$ cat config.mk
export PLATFORM = asap7
export DESIGN_NAME = control_config_contadores
export DESIGN_NICKNAME = d
export VERILOG_FILES = /design/src/rtl/control_config_contadores_pkg.sv /design/src/rtl/control_config_contadores_pulso_repeticion.sv /design/src/rtl/control_config_contadores.sv
export SDC_FILE = /design/constraint.sdc
export NUM_CORES = 1
export LEC_CHECK = 0
export BUFFER_PORTS_ARGS = -buffer_cell BUFx2_ASAP7_75t_R
export CAP_MARGIN = 20
export CORE_UTILIZATION = 56
export CORNER = TC
export DETAILED_ROUTE_END_ITERATION = 6
export GPL_TIMING_DRIVEN = 0
export PLACE_DENSITY = 0.86
export SLEW_MARGIN = 30
export SYNTH_ARGS = -nofsm -noshare
export SYNTH_HDL_FRONTEND = slang
export SYNTH_HIERARCHICAL = 1
export SYNTH_MINIMUM_KEEP_SIZE = 0
export SYNTH_SLANG_ARGS = --single-unit
export TNS_END_PERCENT = 100
$ cat constraint.sdc
# times in ps, capacitances in fF
create_clock -name clk -period 380 [get_ports clk]
set_input_delay 38 -clock clk [delete_from_list [all_inputs] [get_ports clk]]
set_output_delay 38 -clock clk [all_outputs]
set_load 2 [all_outputs]
$ cat src/rtl/control_config_contadores_pkg.sv
// Field codes and sequencer state encoding shared by the RTC field counters,
// the configuration sequencer and the VGA display control.
package control_config_contadores_pkg;

  localparam logic [3:0] CAMPO_NINGUNO = 4'd0;
  localparam logic [3:0] CAMPO_SS      = 4'd1;
  localparam logic [3:0] CAMPO_MM      = 4'd2;
  localparam logic [3:0] CAMPO_HH      = 4'd3;
  localparam logic [3:0] CAMPO_DD      = 4'd4;
  localparam logic [3:0] CAMPO_MES     = 4'd5;
  localparam logic [3:0] CAMPO_AN      = 4'd6;
  localparam logic [3:0] CAMPO_TMR_SS  = 4'd7;
  localparam logic [3:0] CAMPO_TMR_MM  = 4'd8;
  localparam logic [3:0] CAMPO_TMR_HH  = 4'd9;

  typedef enum logic {
    IDLE   = 1'b0,
    CONFIG = 1'b1
  } estado_t;

endpackage

$ cat src/rtl/control_config_contadores_pulso_repeticion.sv
// One step button: rising-edge pulse, then a repeat after HOLD_CYC cycles and
// every REP_CYC cycles while the level stays high and the channel is enabled.
module pulso_repeticion #(
  parameter int HOLD_CYC = 50_000_000,
  parameter int REP_CYC  = 25_000_000
) (
  input  logic clk_i,
  input  logic rst_n_i,
  input  logic nivel_i,
  input  logic habilita_i,
  input  logic limpia_i,
  output logic pulso_o
);

  localparam int TW = $clog2(HOLD_CYC + 1);
  localparam logic [TW-1:0] TC_HOLD = TW'(HOLD_CYC - 1);
  localparam logic [TW-1:0] TC_REP  = TW'(REP_CYC - 1);

  logic          nivel_prev_q;
  logic          activo_q, activo_d;
  logic          fase_rep_q, fase_rep_d;
  logic [TW-1:0] cnt_q, cnt_d;
  logic          pulso_q, pulso_d;
  logic          subida;
  logic [TW-1:0] tc;

  assign subida = nivel_i & ~nivel_prev_q;
  assign tc     = fase_rep_q ? TC_REP : TC_HOLD;

  // activo_q is only set by an accepted edge, so a level held through entry
  // into CONFIG or through a field change needs a release and re-press.
  always_comb begin
    activo_d   = activo_q;
    fase_rep_d = fase_rep_q;
    cnt_d      = cnt_q;
    pulso_d    = 1'b0;
    if (!nivel_i || !habilita_i || limpia_i) begin
      activo_d   = 1'b0;
      fase_rep_d = 1'b0;
      cnt_d      = '0;
    end else if (subida) begin
      activo_d   = 1'b1;
      fase_rep_d = 1'b0;
      cnt_d      = '0;
      pulso_d    = 1'b1;
    end else if (activo_q) begin
      if (cnt_q == tc) begin
        pulso_d    = 1'b1;
        fase_rep_d = 1'b1;
        cnt_d      = '0;
      end else begin
        cnt_d = cnt_q + TW'(1);
      end
    end
  end

  always_ff @(posedge clk_i or negedge rst_n_i) begin
    if (!rst_n_i) begin
      nivel_prev_q <= 1'b0;
      activo_q     <= 1'b0;
      fase_rep_q   <= 1'b0;
      cnt_q        <= '0;
      pulso_q      <= 1'b0;
    end else begin
      nivel_prev_q <= nivel_i;
      activo_q     <= activo_d;
      fase_rep_q   <= fase_rep_d;
      cnt_q        <= cnt_d;
      pulso_q      <= pulso_d;
    end
  end

  assign pulso_o = pulso_q;

endmodule

$ cat src/rtl/control_config_contadores.sv
// Configuration sequencer: mode FSM, field-select register and two
// auto-repeating step channels feeding the RTC field counters.
//   state  | meaning
//   IDLE   | normal timekeeping, no field selected, no step pulses
//   CONFIG | a field is selected; der/izq move it, arriba/abajo step it
module control_config_contadores
  import control_config_contadores_pkg::*;
#(
  parameter int N_FIELDS = 9,
  parameter int HOLD_CYC = 50_000_000,
  parameter int REP_CYC  = 25_000_000
) (
  input  logic       clk,
  input  logic       reset,
  input  logic       btn_config,
  input  logic       btn_der,
  input  logic       btn_izq,
  input  logic       btn_arriba,
  input  logic       btn_abajo,
  output logic       modo_config,
  output logic [3:0] contadores,
  output logic       Arriba,
  output logic       Abajo
);

  localparam logic [3:0] CAMPO_MAX = 4'(N_FIELDS);

  estado_t    estado_q, estado_d;
  logic [3:0] campo_q, campo_d;
  logic       cfg_prev_q, der_prev_q, izq_prev_q;
  logic       sube_cfg, sube_der, sube_izq;
  logic       cambio_campo, habilita;
  logic       up_q, dn_q;

  assign sube_cfg = btn_config & ~cfg_prev_q;
  assign sube_der = btn_der & ~der_prev_q;
  assign sube_izq = btn_izq & ~izq_prev_q;

  always_comb begin
    estado_d     = estado_q;
    campo_d      = campo_q;
    cambio_campo = 1'b0;
    unique case (estado_q)
      IDLE: begin
        if (sube_cfg) begin
          estado_d = CONFIG;
          campo_d  = CAMPO_SS;
        end
      end
      CONFIG: begin
        if (sube_cfg) begin
          estado_d = IDLE;
          campo_d  = CAMPO_NINGUNO;
        end else if (sube_der && !sube_izq) begin
          campo_d      = (campo_q == CAMPO_MAX) ? CAMPO_SS : campo_q + 4'd1;
          cambio_campo = 1'b1;
        end else if (sube_izq && !sube_der) begin
          campo_d      = (campo_q == CAMPO_SS) ? CAMPO_MAX : campo_q - 4'd1;
          cambio_campo = 1'b1;
        end
      end
      default: begin
        estado_d = IDLE;
        campo_d  = CAMPO_NINGUNO;
      end
    endcase
  end

  always_ff @(posedge clk or negedge reset) begin
    if (!reset) begin
      estado_q   <= IDLE;
      campo_q    <= CAMPO_NINGUNO;
      cfg_prev_q <= 1'b0;
      der_prev_q <= 1'b0;
      izq_prev_q <= 1'b0;
    end else begin
      estado_q   <= estado_d;
      campo_q    <= campo_d;
      cfg_prev_q <= btn_config;
      der_prev_q <= btn_der;
      izq_prev_q <= btn_izq;
    end
  end

  // Leaving CONFIG must suppress a step pulse landing in the same cycle.
  assign habilita = (estado_q == CONFIG) && !sube_cfg;
  assign up_q     = btn_arriba & ~btn_abajo;
  assign dn_q     = btn_abajo & ~btn_arriba;

  pulso_repeticion #(.HOLD_CYC(HOLD_CYC), .REP_CYC(REP_CYC)) u_rep_arriba (
    .clk_i      (clk),
    .rst_n_i    (reset),
    .nivel_i    (up_q),
    .habilita_i (habilita),
    .limpia_i   (cambio_campo),
    .pulso_o    (Arriba)
  );

  pulso_repeticion #(.HOLD_CYC(HOLD_CYC), .REP_CYC(REP_CYC)) u_rep_abajo (
    .clk_i      (clk),
    .rst_n_i    (reset),
    .nivel_i    (dn_q),
    .habilita_i (habilita),
    .limpia_i   (cambio_campo),
    .pulso_o    (Abajo)
  );

  assign modo_config = (estado_q == CONFIG);
  assign contadores  = campo_q;

endmodule

==> After elaboration in Yosys (flattened, before gate mapping) <==
Cells that the tools add are included.
{ "totals": {"mem_bits_rw": 0, "latchBits": 0, "n_memories": 0, "regBits": 68, "romBits": 0, "word_cells": 106} }
{ "op_classes": {"n_addsub": 4, "multipliers": 0, "mux": 44, "div_mod_pow": 0, "n_reduce_logical": 22, "magnitude_cmp": 0, "n_shift": 0, "n_bitwise": 15, "eq_ne": 6} }
{ "op_table": {"columns": ["operator", "count"], "rows": [
  ["26-bit two-way mux", 10],
  ["26-bit by 1-bit adder with 26-bit output (second input constant)", 2],
  ["26-bit equality test", 2],
  ["1-bit two-way mux", 26],
  ["4-bit two-way mux", 6],
  ["3-bit nonzero test", 4],
  ["1-bit inverter", 8],
  ["4-bit case mux with 2 select lines", 1],
  ["1-bit bitwise AND", 7],
  ["1-bit logical NOT", 6],
  ["2-bit AND reduction", 3],
  ["4-bit by 1-bit adder with 4-bit output (second input constant)", 1],
  ["4-bit by 1-bit equality test with 1-bit output (second input constant)", 1],
  ["4-bit equality test (second input constant)", 1],
  ["1-bit logical OR", 4],
  ["4-bit by 1-bit != test with 1-bit output (second input constant)", 1],
  ["2-bit nonzero test", 2],
  ["4-bit by 1-bit subtractor with 4-bit output (second input constant)", 1],
  ["1-bit logical AND", 3],
  ["2-bit != test (second input constant)", 1],
  ["1-bit case mux with 2 select lines", 1]
]} }

==> Depth between registers and ports, before layout <==
Gate-level depths: netlist of the first run.
{ "logic_depth": {"ltp_word": 11, "ltp_mapped": 11, "mapped_depth_nobuf": 10} }

==> By module <==
Netlist of the first run, hierarchy kept.
{ "modules_own_cells": {"columns": ["mod", "area_each_um2", "n_inst", "seq_area_each_um2", "cells_per_inst"], "rows": [
  ["pulso_repeticion", 22.293, 2, 11.372, 142],
  ["control_config_contadores", 7.829, 1, 3.033, 57]
]} }

==> Worst setup path after synthesis of the first run <==
OpenSTA, ideal clock, no wires.
{ "synth_path": {"kind": "flip-flop to flip-flop", "from": "register izq_prev_q", "to": "register u_rep_abajo.cnt_q[15]", "stages_incl_launch_ff": 12, "n_path_buf": 1, "arrival_time_ps": 364.9, "slack_ps": -3.7, "period_less_slack_ps": 383.7, "required_ps": 361.2, "setup_ps": 18.8, "path_cell_list": "DFFASRHQNx1 NAND2x1 NAND2x1 AO21x1 NOR2x2 INVx1 AND5x1 OR4x1 BUFx6f OR3x1 XOR2x2 AND2x2"} }
{ "synth_between": {"elab_chain_len": 9, "word_cells_on_any_way": 12} }
{ "synth_rtl": {"columns": ["element", "line_no", "text"], "rows": [
  ["from (decl)", "control_config_contadores.sv:30", "logic cfg_prev_q, der_prev_q, izq_prev_q;"],
  ["from (signal assigned)", "control_config_contadores.sv:81", "izq_prev_q <= btn_izq;"],
  ["1-bit inverter *", "control_config_contadores.sv:37", "assign sube_izq = btn_izq & ~izq_prev_q;"],
  ["1-bit bitwise AND *", "control_config_contadores.sv:37", null],
  ["1-bit logical AND or 1-bit logical NOT (tied branches)", "control_config_contadores.sv:57, control_config_contadores.sv:54", null],
  ["1-bit two-way mux or 1-bit logical AND (tied branches)", "control_config_contadores.sv:57, control_config_contadores.sv:54", null],
  ["1-bit two-way mux *", "control_config_contadores.sv:54", "end else if (sube_der && !sube_izq) begin"],
  ["1-bit two-way mux *", "control_config_contadores.sv:51", "if (sube_cfg) begin"],
  ["1-bit two-way mux *", "control_config_contadores.sv:43", "unique case (estado_q)"],
  ["net cambio_campo", "control_config_contadores.sv:32", "logic cambio_campo, habilita;"],
  ["1-bit logical OR *", "control_config_contadores_pulso_repeticion.sv:37", "if (!nivel_i || !habilita_i || limpia_i) begin"],
  ["3-bit nonzero test (no line) or 26-bit two-way mux (tied branches)", null, null],
  ["to (signal assigned)", "control_config_contadores_pulso_repeticion.sv:68", "cnt_q <= cnt_d;"],
  ["to (decl)", "control_config_contadores_pulso_repeticion.sv:22", "logic [TW-1:0] cnt_q, cnt_d;"]
]} }
The timed path passes the listed nets; every way through them passes the cells marked *.
A chain may end at the register's enable or synchronous reset.

==> Worst setup path in the final report of the first run <==
{ "layout_path": {"from": "register der_prev_q", "to": "register u_rep_abajo.cnt_q[10]"} }
{ "layout_between": {"elab_chain_len": 10, "word_cells_on_any_way": 12} }
{ "layout_rtl": {"columns": ["element", "line_no", "text"], "rows": [
  ["from (decl)", "control_config_contadores.sv:30", null],
  ["from (signal assigned)", "control_config_contadores.sv:80", "der_prev_q <= btn_der;"],
  ["1-bit inverter *", "control_config_contadores.sv:36", "assign sube_der = btn_der & ~der_prev_q;"],
  ["1-bit bitwise AND *", "control_config_contadores.sv:36", null],
  ["1-bit logical NOT", "control_config_contadores.sv:57", "end else if (sube_izq && !sube_der) begin"],
  ["1-bit logical AND", "control_config_contadores.sv:57", null],
  ["1-bit two-way mux", "control_config_contadores.sv:57", null],
  ["1-bit two-way mux *", "control_config_contadores.sv:54", null],
  ["1-bit two-way mux *", "control_config_contadores.sv:51", null],
  ["1-bit two-way mux *", "control_config_contadores.sv:43", null],
  ["net cambio_campo", "control_config_contadores.sv:32", null],
  ["1-bit logical OR *", "control_config_contadores_pulso_repeticion.sv:37", null],
  ["3-bit nonzero test (no line) or 26-bit two-way mux (tied branches)", null, null]
]} }
Marked as above.

==> results of run 1 <==
## worst max path at each step
stage                           from                endpoint  slack, ps  cells after the start
final                     der_prev_q   u_rep_abajo/cnt_q[10]         -5                     12
after global routing      der_prev_q   u_rep_abajo/cnt_q[10]        -15                     12
after floorplan           izq_prev_q   u_rep_abajo/cnt_q[15]          2                     11
after detailed placement  izq_prev_q   u_rep_abajo/cnt_q[15]        -24                     11
after CTS                 der_prev_q   u_rep_abajo/cnt_q[10]          2                     12
after global placement    izq_prev_q  u_rep_arriba/cnt_q[15]        -19                     11
## timing repair
action	in CTS	in global routing
resized for setup	5	2
endpoints found under the hold margin	5	38
gates cloned	1	1
pin swaps	12	15
setup buffers	10	4
setup endpoints to repair	27	22
hold buffers	8	4
## flip-flops by register name (all words and copies together), names as in the netlist
name and flops:
u_rep_abajo/cnt_q 26, u_rep_abajo/fase_rep_q 1, contadores 4, u_rep_arriba/activo_q 1, u_rep_abajo/pulso_o 1, u_rep_arriba/cnt_q 26, u_rep_abajo/nivel_prev_q 1, modo_config 1
u_rep_arriba/nivel_prev_q 1, cfg_prev_q 1, der_prev_q 1, u_rep_arriba/fase_rep_q 1, u_rep_abajo/activo_q 1, izq_prev_q 1, u_rep_arriba/pulso_o 1
## cell families after synthesis
group | count (synthesis) | synth area share (%)
simple gates | 163 | 29.3
flops | 68 | 49.2
compound gates | 55 | 12.0
buf+inv | 36 | 4.39
xor+xnor | 16 | 4.95
other cells | 3 | 0.250
## through the flow
| stage | area, sq um | setup TNS, ps | util (%) | hold WS, ps |
|---|---|---|---|---|
| 2_1_floorplan | 55.6 | 0 | - | 16.8 |
| 3_3_place_gp | 58.6 | -192 | 64.5 | 45.9 |
| 3_5_place_dp | 58.6 | -309 | 64.5 | 45.9 |
| 4_1_cts | 61.8 | 0 | 68.1 | 2.14 |
| 5_1_grt | 63.2 | -139 | 69.6 | 2.59 |
| 6_report | 63.2 | -9.82 | 69.6 | 8.81 |
## layout make-up
| type | count | area (sq um) |
|---|---|---|
| multi-input combinational | 234 | 24.7 |
| tie | 68 | 2.97 |
| clock buffer | 14 | 1.52 |
| timing repair buffer | 43 | 3.91 |
| sequential | 68 | 25.8 |
| tap | 70 | 2.04 |
| inverter | 24 | 1.09 |
| fill | 389 | 27.6 |
| buffer | 12 | 1.24 |
## critical path, cell delays in order (launching register included)
cell	delay, ps
DFFASRHQNx1	72
NAND2x1	23
NAND2x1	15
AO21x2	31
NOR2x2	17
INVx2	10
AND5x2	26
OR4x1	50
BUFx6f	27
BUFx6f	18
OR3x1	33
NAND2x1	17
AND3x1	27
## synth_stat cells (all sizes together), types with 3 or more instances
library cell | count | share of area (%)
OR3 | 27 | 4.5
AND5 | 5 | 1.1
DFFASRHQN | 68 | 49
AND3 | 37 | 6.4
NAND2 | 28 | 4.8
AND2 | 18 | 3.0
XOR2 | 10 | 3.1
OA21 | 3 | 0.58
AND4 | 4 | 0.78
OR4 | 20 | 3.9
TIEHI | 3 | 0.25
NOR2 | 6 | 1.1
XNOR2 | 6 | 1.9
NOR3 | 4 | 1.2
AO21 | 8 | 1.4
OA211 | 15 | 3.3
OR2 | 12 | 2.0
OAI21 | 22 | 4.9
INV | 24 | 2.0
BUF | 12 | 2.4
## where the power goes
| group | internal, mW | total, mW | leakage [nW] | switching [mW] |
|---|---|---|---|---|
| clock | 0.0678 | 0.137 | 1.84 | 0.0694 |
| combinational | 0.0479 | 0.107 | 34.4 | 0.0587 |
| sequential | 0.136 | 0.146 | 9.81 | 0.00991 |
| total | 0.252 | 0.390 | 46.0 | 0.138 |
## metal layers
| metal | routed length, um | vias up |
|---|---|---|
| M5 | 16 | 0 |
| M4 | 88 | 22 |
| M2 | 335 | 2056 |
| M3 | 470 | 266 |
| M6 | 0 | 0 |
| M7 | 0 | - |
| M1 | - | 1367 |
==> results.yml, run 1 <==
status:
  status: "finished with violations"
  violations: "negative setup slack"
clock_network:
  htreeDepth: 3
  cts_made_buffers: 9
  cts_root_buffer: "BUFx2"
  clkSlewWorstSetupHoldPaths_ps: 32
  cts_tree: "done"
  clock_path_buffers: 2
  clk_latency_ps: 63
  cts_sinks: 68
layout:
  nets: 467
  fin_cells: 533
  diodes: 0
  drive_above_1_share_pct: 32.2
  final_cell_mix: "68 x DFFASRHQNx1, 68 x TIEHIx1, 43 x BUFx2"
  area_delta_synth_final_pct: 20.6
timing:
  slew_violations: 0
  rsz0062_at_grt: "true"
  clock.fmax_mhz: 2590
  period_needed_ps: 385
  finalHoldViolCount: 0
  fin_ws_ps: -5.49
  relSlewSlack_pct: 80.6
  worstMarginPinSlew_ps: 62.2
  setup_viol: 2
  fin_crit_sh_pct: 101
  skew_ps: 6.37
worst_setup_path:
  critPathMaxFanout: 6
  crit_path_start_kind: "register"
  critical_path_required_ps: 425
  rr_worst_depth: 12
  ff2ff_setup_slack_ps: -5
  critPathKind: "reg2reg"
  cp.arrival_ps: 430
  worst_setup_path_end_kind: "register"
  rr_endpoint: "u_rep_abajo/cnt_q[10]"
  r2r-start: "der_prev_q"
synth:
  async_flop_share_pct: 100
  synth-seq-cells: 68
  synth_ff_type: "DFFASRHQNx1"
  synth_cells: 341
  seq_area_frac_synth_pct: 49.2
  synth_cell_types: 32
  yosys_warnings: 34
  syn_avg_cell_area_sq_um: 0.154
  mappedNetlistArea_sq_um: 52.4
floorplan:
  die_w_um: 11.7
  start_util_pct: 57.7
  die_h_um: 11.7
  fp.coreArea_sq_um: 90.8
  dieArea_sq_um: 136
  num_rows: 35
  io_pins: 14
place:
  dpl_worst_slack_ps: -24.0
  place_inst: 489
  io_buffers: 13
  place_congestion: 0.539
  place_hpwl_um: 596
route:
  drcViolationCount: 0
  dr.pass1.iters: 4
  routed_wl_um: 912
  ant_nets: 0
  vias: 3711
  wl_per_cell_um: 1.71
  drt-initial-drc-count: 64
  avgViaCountPerCell: 6.96
grt:
  grt_max_degree: 69
  grt_busiest_layer: "M2"
  overflow: 0
  track_usage_pct: 8.10
  m4_usage_pct: 1.86
  grt_pass1_vias: 3277
  grtUsagem3_pct: 15.8
  grt_pass1_wl_um: 1470
  grt_use_m2_pct: 19.5
min_path:
  whs_endpoint: "cfg_prev_q"
  hold_start: "btn_config"
  worstHoldPathType: "in2reg"
  min_path_cells: 3
power_and_ir_drop:
  pwr_density_cell_mw_per_mm2: 6160
  p_leak_nw: 46.0
  p_total_mw: 0.390
  vdd_drop_max_uv: 2510
job:
  cap_violations: 0
No activity file was read; power rests on OpenSTA's default activity.
==> run 2, diff against run 1 <==
Settings changed: CORE_UTILIZATION 56 to 40, PLACE_DENSITY 0.86 to 0.68.
==> run 2 against run 1 <==
The flow now finishes without violations. Hold slack better by 1.0 ps. Largest cell class unchanged. Design area is 0.53% higher. Clock-buffer cell count is 1 lower. First-iteration DRC count is 42% higher. Utilization is 20 points lower. Sequential power hardly changed. Wire length is 2.1% lower. Clock skew is 1.6 ps lower. Register-to-register slack better by 6 ps. Critical endpoint is now u_rep_abajo/cnt_q[15]. Largest power group is now the clock network. Global-route usage is 1.7 points lower. Combinational power hardly changed. Non-clock buffer count is 2 lower.
==> results.yml, run 2 (synthesis results as in run 1) <==
power_and_ir_drop:
  pwr_density_cell_mw_per_mm2: 6250
  p_leak_nw: 45.9
  vdd_drop_max_uv: 2240
worst_setup_path:
  crit_chain: "NAND2x1, NAND2x1, AO21x2, NOR2x2, INVx2, AND5x2, OR4x1, BUFx6f, OR3x1, XOR2x2, AND2x2"
  critPathKind: "reg2reg"
  cp.arrival_ps: 426
  crit_start: "der_prev_q"
  worst_setup_path_end_kind: "register"
  worst_path_max_delay_cell: "DFFASRHQNx1"
  slowest_delay_ps: 69
  critical_path_required_ps: 426
  r2r-start: "der_prev_q"
  crit_path_frequent_cell: "NAND2x1"
  critPathMaxFanout: 7
  crit_path_start_kind: "register"
route:
  vias: 3577
  wl_per_cell_um: 1.64
  drcViolationCount: 0
  avgViaCountPerCell: 6.56
  dr.pass1.iters: 3
  drt-initial-drc-count: 91
  routed_wl_um: 893
  ant_nets: 0
layout:
  area_delta_synth_final_pct: 21.3
  drive_above_1_share_pct: 31.9
  nFillCells: 660
  final_area_sq_um: 63.6
  multiInputGateArea_sq_um: 24.7
  ff_latch_area_sq_um: 25.8
  diodes: 0
  final_cell_mix: "68 x DFFASRHQNx1, 68 x TIEHIx1, 34 x BUFx2"
  nets: 465
grt:
  grt_pass1_wl_um: 1480
  m4_usage_pct: 3.02
  grt_max_degree: 69
  grtUsagem3_pct: 11.7
  grt_pass1_vias: 3170
  grt_use_m2_pct: 15.1
  track_usage_pct: 6.39
  grt_busiest_layer: "M2"
  overflow: 0
floorplan:
  num_rows: 42
  start_util_pct: 40.6
  io_pins: 14
  die_h_um: 13.4
  fp.coreArea_sq_um: 129
  dieArea_sq_um: 181
  die_w_um: 13.4
min_path:
  worstHoldPathType: "in2reg"
  hold_start: "btn_izq"
clock_network:
  clock_path_buffers: 2
  htreeDepth: 3
  cts_tree: "done"
  clk_latency_ps: 64
  clkSlewWorstSetupHoldPaths_ps: 22
  cts_made_buffers: 9
  cts_root_buffer: "BUFx4"
  cts_sinks: 68
timing:
  holdWs_ps: 9.86
  finalHoldViolCount: 0
  fin_crit_sh_pct: 99.8
  clock.fmax_mhz: 2640
  slew_violations: 0
  skew_ps: 4.77
  setup_viol: 0
  relSlewSlack_pct: 75.4
  rsz0062_at_grt: "true"
  worstMarginPinSlew_ps: 78.8
  period_needed_ps: 379
job:
  cap_violations: 0
place:
  io_buffers: 13
  place_congestion: 0.535
  dpl_cell_area_sq_um: 59.0
  place_hpwl_um: 603
status:
  status: "finished clean"
-- run 2: cell types whose count changed in the layout (fill, tap and decap cells not counted) --
cell     previous run  this run
BUFx4               0         9
BUFx6f              6         7
BUFx2              43        34
INVx3               0         1
BUFx16f             2         1
BUFx10              3         1
BUFx12f             0         1
BUFx3              14        11
BUFx8               1         2
-- run 2: final timing paths --
path	depth (start not counted)	to	slack, ps
max in group asynchronous	4	u_rep_abajo/cnt_q[4]	316
max reg2reg	11	u_rep_abajo/cnt_q[15]	0.7
max	11	u_rep_abajo/cnt_q[15]	0.7
min	3	izq_prev_q	10
min in group asynchronous	4	u_rep_arriba/cnt_q[1]	17
min reg2reg	1	u_rep_arriba/activo_q	65
-- run 2: power breakdown --
part | internal, mW | leakage, nW | switching (mW)
clock | 0.0745 | 2.00 | 0.0722
sequential | 0.136 | 9.81 | 0.00948
combinational | 0.0475 | 34.1 | 0.0572
-- run 2: stage by stage --
step / TNS, ps / setup WS, ps / utilization, % / cells / power [mW]
4_1_cts: -7.29 / -3.63 / 48.1 / 533 / 0.396
3_3_place_gp: -236 / -21.2 / 45.7 / 503 / 0.246
6_report: 0 / 0.679 / 49.2 / 545 / 0.397
2_1_floorplan: 0 / 1.67 / - / 406 / 0.226
5_1_grt: -64.4 / -6.88 / 49.2 / 545 / 0.414
3_5_place_dp: -308 / -22.7 / 45.7 / 503 / 0.247
-- run 2: cell type report --
cell class                 count  share of cell area (%)
sequential                    68                    40.6
multi-input combinational    234                    38.8
timing repair buffer          41                    5.87
tie                           68                    4.68
tap                           84                    3.85
clock buffer                  13                    2.43
buffer                        12                    1.95
inverter                      24                    1.72
clock inverter                 1                   0.115
-- run 2: layer usage --
| metal | wire [um] | up-vias | part of all wire, % |
|---|---|---|---|
| M7 | 0 | - | 0 |
| M6 | 0 | 0 | 0 |
| M5 | 15 | 0 | 1.7 |
| M4 | 68 | 14 | 7.6 |
| M3 | 427 | 122 | 48 |
| M2 | 382 | 2078 | 43 |
| M1 | - | 1363 | - |
-- run 2: repair_timing --
item,in CTS,in global routing
hold endpoints to repair,5,18
gates cloned,0,2
gates resized for setup,4,2
setup endpoints to repair,26,24
pin swaps,14,18
hold buffers,8,4
setup buffers,8,4
-- run 2: worst max-delay path, delay by kind of cell (launching register included) --
family                 cells  cell delay [ps]
flip-flops                 1               69
XOR/XNOR                   1               36
buffers and inverters      2               37
AO/OA/AOI/OAI              1               33
AND/OR/NAND/NOR            7              185
